===== src/rtl/ica_sequencer.sv =====
// ica_sequencer: sequences whitening then per-component fixed-point iterations for ICA,
// with per-phase handshake timeouts, abort and registered outputs.
module ica_sequencer #(
  parameter int MAX_ITER = 64,
  parameter int N_COMP   = 4,
  parameter int TIMEOUT  = 1023
) (
  input  logic       CLK_ica,
  input  logic       RSTn_ica,
  input  logic       GO_ica,
  input  logic       New_one,
  output logic       GO_whitening,
  input  logic       Whitening_busy,
  output logic       GO_fixed,
  input  logic       Fixed_busy,
  input  logic       Converged,
  output logic [1:0] Comp_idx,
  output logic [7:0] Iter_cnt,
  output logic [3:0] Nonconv_mask,
  output logic       Ica_busy,
  output logic       Ica_done,
  output logic       Timeout_err
);
  localparam logic [3:0] S_IDLE     = 4'd0;
  localparam logic [3:0] S_WH_START = 4'd1;
  localparam logic [3:0] S_WH_ACK   = 4'd2;
  localparam logic [3:0] S_WH_RUN   = 4'd3;
  localparam logic [3:0] S_FP_START = 4'd4;
  localparam logic [3:0] S_FP_ACK   = 4'd5;
  localparam logic [3:0] S_FP_RUN   = 4'd6;
  localparam logic [3:0] S_DONE     = 4'd7;
  localparam logic [3:0] S_ERR      = 4'd8;
  localparam logic [1:0] LAST = 2'(N_COMP - 1);
  localparam logic [7:0] MAXI = 8'(MAX_ITER);
  localparam logic [9:0] TLIM = 10'(TIMEOUT - 1);

  logic [3:0] r_state, w_next;
  logic [9:0] r_wait;
  logic [1:0] r_comp;
  logic [7:0] r_iter;
  logic [3:0] r_mask;
  logic       r_go_wh, r_go_fx, r_busy, r_done, r_terr;
  logic [7:0] w_iter;
  logic       w_fin, w_tmo, w_wst, w_start;

  assign w_iter  = r_iter + 8'd1;
  assign w_fin   = Converged || w_iter == MAXI;
  assign w_tmo   = r_wait == TLIM;
  assign w_wst   = r_state == S_WH_ACK || r_state == S_WH_RUN || r_state == S_FP_ACK || r_state == S_FP_RUN;
  assign w_start = (r_state == S_IDLE || r_state == S_ERR) && GO_ica;

  // Leaving a wait state takes precedence over a timeout landing on the same edge.
  always_comb begin
    w_next = r_state;
    case (r_state)
      S_IDLE, S_ERR: w_next = GO_ica ? S_WH_START : r_state;
      S_WH_START:    w_next = S_WH_ACK;
      S_WH_ACK:      w_next = Whitening_busy ? S_WH_RUN : w_tmo ? S_ERR : r_state;
      S_WH_RUN:      w_next = !Whitening_busy ? S_FP_START : w_tmo ? S_ERR : r_state;
      S_FP_START:    w_next = S_FP_ACK;
      S_FP_ACK:      w_next = Fixed_busy ? S_FP_RUN : w_tmo ? S_ERR : r_state;
      S_FP_RUN:      w_next = !Fixed_busy ? ((w_fin && r_comp == LAST) ? S_DONE : S_FP_START)
                                          : w_tmo ? S_ERR : r_state;
      default:       w_next = S_IDLE;
    endcase
    if (New_one) w_next = S_IDLE;
  end

  always_ff @(posedge CLK_ica or negedge RSTn_ica) begin
    if (!RSTn_ica) begin
      r_state <= S_IDLE;
      r_wait  <= '0;
      r_comp  <= '0;
      r_iter  <= '0;
      r_mask  <= '0;
      r_go_wh <= 1'b0;
      r_go_fx <= 1'b0;
      r_busy  <= 1'b0;
      r_done  <= 1'b0;
      r_terr  <= 1'b0;
    end else begin
      r_state <= w_next;
      r_go_wh <= w_next == S_WH_START;
      r_go_fx <= w_next == S_FP_START;
      r_busy  <= w_next != S_IDLE && w_next != S_ERR;
      r_done  <= w_next == S_DONE;
      r_wait  <= (w_wst && w_next == r_state) ? r_wait + 10'd1 : '0;
      if (New_one) begin
        r_comp <= '0;
        r_iter <= '0;
        r_terr <= 1'b0;
      end else if (w_start) begin
        r_comp <= '0;
        r_iter <= '0;
        r_mask <= '0;
        r_terr <= 1'b0;
      end else if (w_next == S_ERR) begin
        r_terr <= 1'b1;
      end else if (r_state == S_FP_RUN && !Fixed_busy) begin
        if (!Converged && w_iter == MAXI) r_mask[r_comp] <= 1'b1;
        if (w_fin && r_comp != LAST) begin
          r_comp <= r_comp + 2'd1;
          r_iter <= '0;
        end else begin
          r_iter <= w_iter;
        end
      end
    end
  end

  assign GO_whitening = r_go_wh;
  assign GO_fixed     = r_go_fx;
  assign Comp_idx     = r_comp;
  assign Iter_cnt     = r_iter;
  assign Nonconv_mask = r_mask;
  assign Ica_busy     = r_busy;
  assign Ica_done     = r_done;
  assign Timeout_err  = r_terr;
endmodule


===== config.mk =====
export PLATFORM = ihp-sg13g2
export DESIGN_NAME = ica_sequencer
export DESIGN_NICKNAME = d
export VERILOG_FILES = /design/src/rtl/ica_sequencer.sv
export SDC_FILE = /design/constraint.sdc
export NUM_CORES = 1
export LEC_CHECK = 0
export BUFFER_PORTS_ARGS = -buffer_cell sg13g2_buf_2
export CORE_MARGIN = 30
export CORE_UTILIZATION = 35
export DETAILED_ROUTE_END_ITERATION = 10
export SYNTH_ARGS = -nofsm -noshare
export SYNTH_HDL_FRONTEND = slang
export SYNTH_SLANG_ARGS = --single-unit

===== constraint.sdc =====
create_clock -name CLK_ica -period 4.1 [get_ports CLK_ica]
set_clock_uncertainty 0.05 [all_clocks]
set_input_delay 0.205 -clock CLK_ica [delete_from_list [all_inputs] [get_ports CLK_ica]]
set_output_delay 0.205 -clock CLK_ica [all_outputs]
set_load 0.05 [all_outputs]

==> results of run 1 <==
[registers in the layout (all words and copies together), names as in the netlist]
| signal | count |
|---|---|
| r_state | 4 |
| GO_fixed | 1 |
| Nonconv_mask | 4 |
| r_wait | 10 |
| Iter_cnt | 8 |
| GO_whitening | 1 |
| Ica_busy | 1 |
| Timeout_err | 1 |
| Ica_done | 1 |
| Comp_idx | 2 |
[layer usage]
layer	GRT usage	wire length [um]	vias up
Metal2	0.0929	3800	790
Metal3	0.0595	3020	10
Metal4	0	18	0
Metal5	0	0	-
Metal1	-	-	942
[synth_stat cells, types with 4 or more instances]
cell type	count	area, um2
a21oi_1	25	227
nor4_1	15	163
xnor2_1	7	102
nand3b_1	7	88.9
nand2_1	15	109
nand3_1	4	36.3
xor2_1	4	58.1
a21o_1	6	76.2
a22oi_1	7	75.9
dfrbpq_1	33	1620
nand2b_1	9	81.6
nor2_1	23	167
nor2b_1	13	118
nor3_1	5	45.4
buf_1	4	29.0
nand4_1	5	54.4
o21ai_1	12	109
and2_1	4	36.3
inv_1	9	49.0
[worst max-delay path by stage]
stage / end / start / slack [ns]
6_report: r_wait[7] / r_state[1] / 2.21
4_1_cts: r_wait[7] / r_state[1] / 2.24
3_5_place_dp: r_wait[0] / r_state[1] / 2.29
5_1_grt: r_wait[7] / r_state[1] / 2.06
2_1_floorplan: r_wait[1] / Iter_cnt[0] / 2.58
3_3_place_gp: r_wait[3] / r_state[1] / 2.36
[final cells by class]
type,instances,area [um2]
fill,640,5890
multi-input combinational,178,1790
sequential,33,1620
timing repair buffer,42,350
clock buffer,9,131
inverter,9,49.0
clock inverter,7,38.1
[power breakdown]
part	internal (uW)	switching, uW
sequential	472	18.8
combinational	94.2	160
clock	85.3	77.9
[per-stage QoR]
step	instance area (um2)	hold slack, ns	util	power [uW]
global route	3970	0.0371	0.403	959
CTS	3970	0.0464	0.403	912
global placement	3800	0.223	0.386	744
floorplan	3540	0.237	-	689
finish	3970	0.0537	0.403	908
detailed placement	3800	0.230	0.386	747
[placed cells by master (no fill, tap or decap)]
cell       n
buf_4      9
a22oi_1    7
buf_1     17
or4_1      3
mux2_1     1
a21oi_1   25
a21o_1     6
inv_1     16
a221oi_1   2
o21ai_1   12
or2_1      2
nand4_1    5
and2_1     4
nor3_1     5
or4_2      1
dfrbpq_1  33
or3_2      1
or3_1      2
nand3_1    4
and3_1     2
nor2_1    23
nand2_1   15
nand2b_1   9
nor4_2     1
nor4_1    15
xnor2_1    7
nand3b_1   7
xor2_1     4
buf_2     25
nor2b_1   13
a21oi_2    2
[worst max-delay path: stages (launching register included)]
cell and delay [ns]:
dfrbpq_1 0.25, buf_1 0.18, nor2b_1 0.23, a22oi_1 0.14, nor4_1 0.20, or3_2 0.18, a221oi_1 0.15, buf_1 0.18
nor4_1 0.19
[cell families (layout without fill, tap and decap cells)]
| group | count (synthesis) | in the layout | share of synthesized area |
|---|---|---|---|
| AO/OA/AOI/OAI | 54 | 54 | 0.154 |
| XOR/XNOR | 11 | 11 | 0.0451 |
| buffers and inverters | 18 | 67 | 0.0379 |
| flip-flops | 33 | 33 | 0.457 |
| multiplexers | 1 | 1 | 0.00513 |
| AND/OR/NAND/NOR | 112 | 112 | 0.301 |
==> summary.md, run 1 <==
| Metric | Value |
|---|---|
| Outcome | complete, no violations |
| N_taps | 0 |
| Slew HR | 0.880 |
| Synth Net Count | 236 |
| # rows | 26 |
| Crit path kind | flop to flop |
| Crit path DAT | 1.91 ns |
| # IOs | 26 |
| Tcrit/Tclk final | 0.461 |
| Placeable core area | 9860 um2 |
| Sequential element share of the synthesized area | 0.457 |
| Worst hold path class | primary input to flop |
| Final ANT Viol Nets | 0 |
| RePlAce Congestion | 0.495 |
| DR WL/cell | 24.6 um |
| Gr ovfl total | 0 |
| Least-Margin Pin Slew | 0.300 ns |
| Dpl hpwl | 5310 um |
| IO buf count | 25 |
| Final setup margin | 2.21 ns |
| Nets@finish | 280 |
| YS warnings | 1 |
| Hold_sp | New_one |
| Total number of vias | 1,742 |
| Root Buffer Master | buf_4 |
| Setup WS pre-CTS | 2.29 ns |
| Crit Path Max Fanout | 8 |
| Cells after DPL | 262 |
| Cell Pwr Density | 229 nW/um2 |
| Vias in the first global route | 1,824 |
| Max IR drop VDD | 0.00235 V |
| First-pass GRT wire length | 11,000 um |
| Post-Route WL | 6840 um |
| Pin count of the biggest net entering global routing | 9 |
| Hold Vio Cnt, Final | 0 |
| Setup bufs post-CTS | 0 |
| Post-cts sizing count | 0 |
| Reg2reg start | r_state[1] |
| Chip Height | 161 um |
| First drt pass iteration count | 4 |
| First DRT Iteration DRCs | 132 |
| Crit end category | flop |
| Post-Syn Area per Cell | 15.5 um2 |
| Clock Latency Late Sink | 0.22 ns |
| Die Wd | 161 um |
| Clk sink count | 33 |
| Initial Util | 0.359 |
| Setup violations, final | 0 |
| Ys flop type | dfrbpq_1 |
| Area growth from synthesis to layout | 12.3% |
| Post-synthesis cell count | 229 |
| CTS Hold Bufs | 0 |
| H-Tree Level Count | 3 |
| CTS tree | built |
| Synthesized area | 3540 um2 |
| Via/cell ratio | 6.27 |
| CTS Buf Count | 9 |
| WP data required | 4.12 ns |
| Final slew viol count | 0 |
| Non-Filler Instances | 278 |
| RSZ-0062 raised after global routing | false |
| Startpoint types | flop |
| Max-Cap Viols | 0 |
| R2R Path End | r_wait[7] |
| Gr usage total | 0.0372 |
| Fraction of layout cells with a size suffix above 1 | 0.140 |
| Post-layout min period | 1.89 ns |
| DRC violations left | 0 |
| WHS Path Cells | 2 |
| Flops & latches, synth | 33 |
| WHS Endpoint | Ica_busy |
| Pins over their fanout limit | 0 |
| Clock slew at reported path FFs | 0.04 ns |
| Setup TNS | 0 ns |
| Diode count | 0 |
| Clock buffer depth | 2 |
| Die Footprint | 25,800 um2 |
| Reg2reg path depth | 8 |
| Initial antenna violation count | 0 |
| Fmax | 0.530 GHz |
| Leakage | 0.377 uW |
| Yosys cell types | 31 |
| R2r setup slk | 2.21 ns |
(Power assumes the default switching activity.)
==> run 2: changes to the inputs <==
- ABC_AREA: not set -> 1
- clock period: 4.1 -> 1.6 ns (I/O delays scaled with it)
==> summary.md, run 2 <==
| Metric | Value |
|---|---|
| Via/cell ratio | 5.53 (was 6.27) |
| Diode count | 0 (unchanged) |
| Crit end category | flop (unchanged) |
| Pins over their fanout limit | 0 (unchanged) |
| Final design utilization | 0.424 (was 0.403) |
| Clock Power Share | 0.240 (was 0.180) |
| Total number of vias | 1,581 (was 1,742) |
| # rows | 25 (was 26) |
| First DRT Iteration DRCs | 56 (was 132) |
| Synth top area share | 0.489 (was 0.457) |
| Vias in the first global route | 1,673 (was 1,824) |
| Startpoint types | flop (unchanged) |
| Cell Pwr Density | 464 nW/um2 (was 229 nW/um2) |
| Chip Height | 157 um (was 161 um) |
| Worst hold path class | primary input to flop (unchanged) |
| Slew HR | 0.909 (was 0.880) |
| DR WL/cell | 21.9 um (was 24.6 um) |
| Outcome | complete, no violations (unchanged) |
| IO buf count | 25 (unchanged) |
| Max-Cap Viols | 0 (unchanged) |
| First drt pass iteration count | 4 (unchanged) |
| N_taps | 0 (unchanged) |
| Sequential share of power | 0.650 (was 0.540) |
| Initial antenna violation count | 0 (unchanged) |
| Final slew viol count | 0 (unchanged) |
| Post-Route WL | 6270 um (was 6840 um) |
| Max IR drop VDD | 0.00556 V (was 0.00235 V) |
| Fraction of layout cells with a size suffix above 1 | 0.248 (was 0.140) |
| P_sw | 361 uW (was 257 uW) |
| Fmax | 0.699 GHz (was 0.530 GHz) |
| Crit path kind | flop to flop (unchanged) |
| Simple-gate portion of the synthesized area | 0.360 (was 0.301) |
| Filler cells | 600 (was 640) |
| Comb power frac | 0.110 (was 0.280) |
| Mux contribution to synthesized area | 0 (was 0.00513) |
| Post-synthesis cell count | 226 (was 229) |
| Main combinational cell family by area after synthesis | simple AND/OR/NAND/NOR gates (unchanged) |
| RePlAce Congestion | 0.498 (was 0.495) |
| Most used standard cell by instance count after synthesis | nand2_1 (was dfrbpq_1) |
| Gr usage total | 0.0366 (was 0.0372) |
| Pin count of the biggest net entering global routing | 9 (unchanged) |
| Max reg flops | 10 (unchanged) |
| Crit Path Max Fanout | 7 (was 8) |
| Synth Net Count | 233 (was 236) |
| Gr ovfl total | 0 (unchanged) |
| Crit-path cells | inv_2 > nand2_1 > nor2_2 > inv_2 > nor2_2 > nor2_1 > nand2_1 > nand2_1 > nand2_2 > nand3_1 > nand2_1 > nand2_2 > buf_1 > nor3_1 (was buf_1 > nor2b_1 > a22oi_1 > nor4_1 > or3_2 > a221oi_1 > buf_1 > nor4_1) |
| First-pass GRT wire length | 9920 um (was 11,000 um) |
| Synthesized area | 3300 um2 (was 3540 um2) |
| Post-Place Cell Area | 3610 um2 (was 3800 um2) |
| Hold Vio Cnt, Final | 0 (unchanged) |
| Biggest register | r_wait (unchanged) |
| Tot Pwr | 1790 uW (was 908 uW) |
| Flops & latches, synth | 33 (unchanged) |
| Slowest CP cell | dfrbpq_1 (unchanged) |
| Root Buffer Master | buf_4 (unchanged) |
| Metal3 WL | 2820 um (was 3020 um) |
| Final ANT Viol Nets | 0 (unchanged) |
| WP data required | 1.64 ns (was 4.12 ns) |
| Design area | 3870 um2 (was 3970 um2) |
| CTS Buf Count | 9 (unchanged) |
| Initial Util | 0.362 (was 0.359) |
| Least-Margin Pin Slew | 0.228 ns (was 0.300 ns) |
| Leakage | 0.338 uW (was 0.377 uW) |
| Setup WS pre-CTS | 0.128 ns (was 2.29 ns) |
| YS warnings | 1 (unchanged) |
| Clock Latency Late Sink | 0.23 ns (was 0.22 ns) |
| Worst stage delay on the critical path | 0.22 ns (was 0.25 ns) |
| # IOs | 26 (unchanged) |
| Clock slew at reported path FFs | 0.04 ns (about the same) |
| Cell accounting for the most synthesized area | dfrbpq_1 (unchanged) |
| Clk sink count | 33 (unchanged) |
| Setup TNS | 0 ns (unchanged) |
| CTS tree | built (unchanged) |
| Crit path DAT | 1.47 ns (was 1.91 ns) |
| Sequential element share of the synthesized area | 0.489 (was 0.457) |
| Tcrit/Tclk final | 0.894 (was 0.461) |
| Final setup margin | 0.170 ns (was 2.21 ns) |
| Area growth from synthesis to layout | 17.1% (was 12.3%) |
| Switching Share | 0.201 (was 0.282) |
| Placeable core area | 9120 um2 (was 9860 um2) |
| Nets@finish | 288 (was 280) |
| Die Footprint | 24,700 um2 (was 25,800 um2) |
| Crit path top cell by count | nand2_1 |
| Clock buffer depth | 2 (unchanged) |
| Dpl hpwl | 4820 um (was 5310 um) |
| DRC violations left | 0 (unchanged) |
| Setup violations, final | 0 (unchanged) |
| Post-Syn Area per Cell | 14.6 um2 (was 15.5 um2) |
| Ys flop type | dfrbpq_1 (unchanged) |
| Die Wd | 157 um (was 161 um) |
| Xor and xnor area share after synthesis | 0.0439 (was 0.0451) |
| Most common cell after layout, fill and taps aside | nand2_1 (was dfrbpq_1) |
| Post-synth top cells | nand2_1, dfrbpq_1, inv_1, nand3_1, nor2_1 (was dfrbpq_1, a21oi_1, nor2_1, nand2_1, nor4_1) |
| H-Tree Level Count | 3 (unchanged) |
| Yosys cell types | 24 (was 31) |
| Compound-Gate Fraction of Synth Area | 0.0423 (was 0.154) |
| Post-layout min period | 1.43 ns (was 1.89 ns) |
| Metal2 WL | 3370 um (was 3800 um) |
| Power Internal | 1430 uW (was 651 uW) |
| Metal4 WL | 78 um (was 18 um) |
| R2r setup slk | 0.17 ns (was 2.21 ns) |
| Synth area leaders | dfrbpq_1, nand2_1, nand3_1 (was dfrbpq_1, a21oi_1, nor2_1) |
| Most frequent cells in the layout | nand2_1, dfrbpq_1, inv_1 (was dfrbpq_1, a21oi_1, buf_2) |
run 2: repair_timing:
action / 4_1_cts / 5_1_grt
resized for setup: 0 / 5
hold buffers: 1 / 1
endpoints found under the setup margin: 0 / 10
endpoints found under the hold margin: 1 / 3
setup buffers: 0 / 5
run 2: layout make-up:
type | instances | area, um2 | share of cell area
Inverter | 32 | 191 | 0.0492
Clock buffer | 9 | 131 | 0.0338
Timing Repair Buffer | 45 | 415 | 0.107
Multi-Input combinational cell | 160 | 1480 | 0.382
Sequential cell | 33 | 1620 | 0.418
Clock inverter | 7 | 38.1 | 0.00985
run 2: path summary, 6_finish.rpt:
check,start,end,depth (start not counted)
min reg2reg,Nonconv_mask[3],Nonconv_mask[3],2
max in group asynchronous,RSTn_ica,Ica_done,4
max,r_state[3],r_wait[4],14
max reg2reg,r_state[3],r_wait[4],14
min,GO_ica,GO_whitening,3
min in group asynchronous,RSTn_ica,Iter_cnt[6],2
run 2: worst max-delay path, delay by kind of cell, from the launching register on:
kind | cells | cell delay, ns
buf+inv | 3 | 0.22
flops | 1 | 0.22
simple gates | 11 | 0.79
run 2: power by group through the flow:
stage               combinational, uW  clock, uW  sequential [uW]
detailed placement                184          0             1180
global route                      216        482             1170
floorplan                        86.5          0             1210
CTS                               186        442             1170
finish                            198        430             1170
global placement                  183          0             1180
run 2: routing by layer:
| layer | GRT usage | vias up | share of wire |
|---|---|---|---|
| Metal5 | 0 | - | 0 |
| Metal4 | 0 | 0 | 0.012 |
| Metal3 | 0.0606 | 18 | 0.45 |
| Metal2 | 0.0888 | 700 | 0.54 |
| Metal1 | - | 863 | - |
run 2: cells by family (layout without fill, tap and decap cells):
kind of cell / Yosys count / after routing
xor+xnor: 10 / 10
flops: 33 / 33
simple gates: 136 / 136
compound gates: 14 / 14
buf+inv: 33 / 93
run 2: per-stage QoR:
step / hold WS [ns] / instances
after floorplan: 0.121 / 226
after global placement: 0.230 / 263
after detailed placement: 0.230 / 263
after CTS: 0.00603 / 280
after global routing: 0.107 / 286
final: 0.0972 / 286
==> run 3: changes to the inputs <==
--- a/config.mk
+++ b/config.mk
@@ -10,4 +10,5 @@
 export CORE_MARGIN = 30
 export CORE_UTILIZATION = 35
+export CTS_CLUSTER_DIAMETER = 60
 export DETAILED_ROUTE_END_ITERATION = 10
 export SYNTH_ARGS = -nofsm -noshare
==> constraint.sdc (replaced) <==
create_clock -name CLK_ica -period 1.6 [get_ports CLK_ica]
set_clock_uncertainty 0.05 [all_clocks]
set_input_delay 0 -clock CLK_ica [delete_from_list [all_inputs] [get_ports CLK_ica]]
set_output_delay 0 -clock CLK_ica [all_outputs]
set_load 0.01 [all_outputs]
==> summary.md, run 3 (synthesis results as in run 2) <==
| Metric | Value |
|---|---|
| Worst hold path class | primary input to flop (unchanged) |
| Vias in the first global route | 1,673 (unchanged) |
| Initial Util | 0.362 (unchanged) |
| Clock Latency Late Sink | 0.23 ns (about the same) |
| First DRT Iteration DRCs | 57 (was 56) |
| Gr usage total | 0.0366 (unchanged) |
| CTS tree | built (unchanged) |
| Crit Path Max Fanout | 7 (unchanged) |
| Max-Cap Viols | 0 (unchanged) |
| Slowest CP cell | dfrbpq_1 (unchanged) |
| Cell family with most CP delay | simple AND/OR/NAND/NOR gates (unchanged) |
| # rows | 25 (unchanged) |
| First-pass GRT wire length | 9920 um (unchanged) |
| Initial antenna violation count | 0 (unchanged) |
| Gr ovfl total | 0 (unchanged) |
| Fmax | 0.698 GHz (was 0.699 GHz) |
| Outcome | complete, no violations (unchanged) |
| Setup WS pre-CTS | 0.128 ns (unchanged) |
| Clock slew at reported path FFs | 0.04 ns (about the same) |
| Crit-path cells | inv_2 > nand2_1 > nor2_2 > inv_2 > nor2_2 > nor2_1 > nand2_1 > nand2_1 > nand2_2 > nand3_1 > nand2_1 > nand2_2 > buf_1 > nor3_1 (unchanged) |
| # IOs | 26 (unchanged) |
| Die Wd | 157 um (unchanged) |
| Tcrit/Tclk final | 0.896 (was 0.894) |
| Final ANT Viol Nets | 0 (unchanged) |
| N_taps | 0 (unchanged) |
| Crit path top cell by count | nand2_1 (unchanged) |
| Post-layout min period | 1.43 ns (about the same) |
| CTS Buf Count | 9 (unchanged) |
| Max reg flops | 10 (unchanged) |
| DRC violations left | 0 (unchanged) |
| Filler cells | 600 (unchanged) |
| Final setup margin | 0.167 ns (was 0.170 ns) |
| WP buf/inv | 3 (unchanged) |
| Area growth from synthesis to layout | 17.1% (unchanged) |
| IO buf count | 25 (unchanged) |
| Clk sink count | 33 (unchanged) |
| Setup violations, final | 0 (unchanged) |
| Clock buffer depth | 2 (unchanged) |
| Most frequent cells in the layout | nand2_1, dfrbpq_1, inv_1 (unchanged) |
| Design area | 3870 um2 (unchanged) |
| Placeable core area | 9120 um2 (unchanged) |
| Cell Pwr Density | 456 nW/um2 (was 464 nW/um2) |
| Fraction of layout cells with a size suffix above 1 | 0.248 (unchanged) |
| Crit path DAT | 1.48 ns (was 1.47 ns) |
| Slew HR | 0.909 (unchanged) |
| Diode count | 0 (unchanged) |
| First drt pass iteration count | 4 (unchanged) |
| Root Buffer Master | buf_4 (unchanged) |
| Pins over their fanout limit | 0 (unchanged) |
| Tot Pwr | 1760 uW (was 1790 uW) |
| R2r setup slk | 0.17 ns (about the same) |
| Max IR drop VDD | 0.00556 V (unchanged) |
| Via/cell ratio | 5.52 (was 5.53) |
| H-Tree Level Count | 3 (unchanged) |
| Total number of vias | 1,579 (was 1,581) |
| Crit path kind | flop to flop (unchanged) |
| Pin count of the biggest net entering global routing | 9 (unchanged) |
| Die Footprint | 24,700 um2 (unchanged) |
| Chip Height | 157 um (unchanged) |
| RePlAce Congestion | 0.498 (unchanged) |
| Final slew viol count | 0 (unchanged) |
| WP data required | 1.64 ns (about the same) |
| Post-Route WL | 6270 um (about the same) |
| Least-Margin Pin Slew | 0.228 ns (unchanged) |
| Nets@finish | 288 (unchanged) |
| Leakage | 0.338 uW (unchanged) |
| Startpoint types | flop (unchanged) |
| Biggest register | r_wait (unchanged) |
| Post-Place Cell Area | 3610 um2 (unchanged) |
| Worst stage delay on the critical path | 0.22 ns (about the same) |
| Hold Vio Cnt, Final | 0 (unchanged) |
| Most common cell after layout, fill and taps aside | nand2_1 (unchanged) |
| DR WL/cell | 21.9 um (about the same) |
| Crit end category | flop (unchanged) |
| Dpl hpwl | 4820 um (unchanged) |
run 3: worst min-delay path, delay by kind of cell:
family	cells	cell delay, ns
buffers and inverters	1	0.07
and+or+nand+nor	2	0.18
run 3: layout make-up:
class                           instances  area [um2]  area share
Timing Repair Buffer                   45         415       0.107
Sequential cell                        33        1620       0.418
Inverter                               32         191      0.0492
Clock inverter                          7        38.1     0.00985
Clock buffer                            9         131      0.0338
Multi-Input combinational cell        160        1480       0.382
run 3: worst paths after layout:
| kind | cells past startpoint | to | start |
|---|---|---|---|
| hold / removal | 3 | GO_whitening | GO_ica |
| setup reg to reg | 14 | r_wait[4] | r_state[3] |
| min in group asynchronous | 2 | Iter_cnt[6] | RSTn_ica |
| hold reg to reg | 2 | Timeout_err | Timeout_err |
| max in group asynchronous | 4 | Ica_done | RSTn_ica |
| setup / recovery | 14 | r_wait[4] | r_state[3] |
run 3: what timing repair did:
action / in CTS / in global routing
gates resized for setup: 0 / 5
hold buffers: 2 / 0
hold endpoints to repair: 10 / 0
setup buffers: 0 / 5
endpoints found under the setup margin: 0 / 10
run 3: per-layer routing:
layer	wire, um	share of wire	track usage	up-vias
Metal5	0	0	0	-
Metal4	85	0.014	0	0
Metal3	2820	0.45	0.0606	18
Metal2	3360	0.54	0.0888	698
Metal1	-	-	-	863
run 3: per-stage QoR:
| step | hold slack, ns | utilization | std cells | TNS, ns |
|---|---|---|---|---|
| final | 0.0181 | 0.424 | 286 | 0 |
| after global routing | 0.0266 | 0.424 | 286 | -0.00905 |
| after CTS | 0.0120 | 0.418 | 281 | 0 |
| after global placement | 0.155 | 0.395 | 263 | 0 |
| after detailed placement | 0.157 | 0.395 | 263 | 0 |
| after floorplan | 0.0405 | - | 226 | 0 |
run 3: where the power goes:
| group | switching [uW] | internal [uW] |
|---|---|---|
| clock | 212 | 219 |
| sequential | 17.2 | 1150 |
| combinational | 101 | 63.7 |
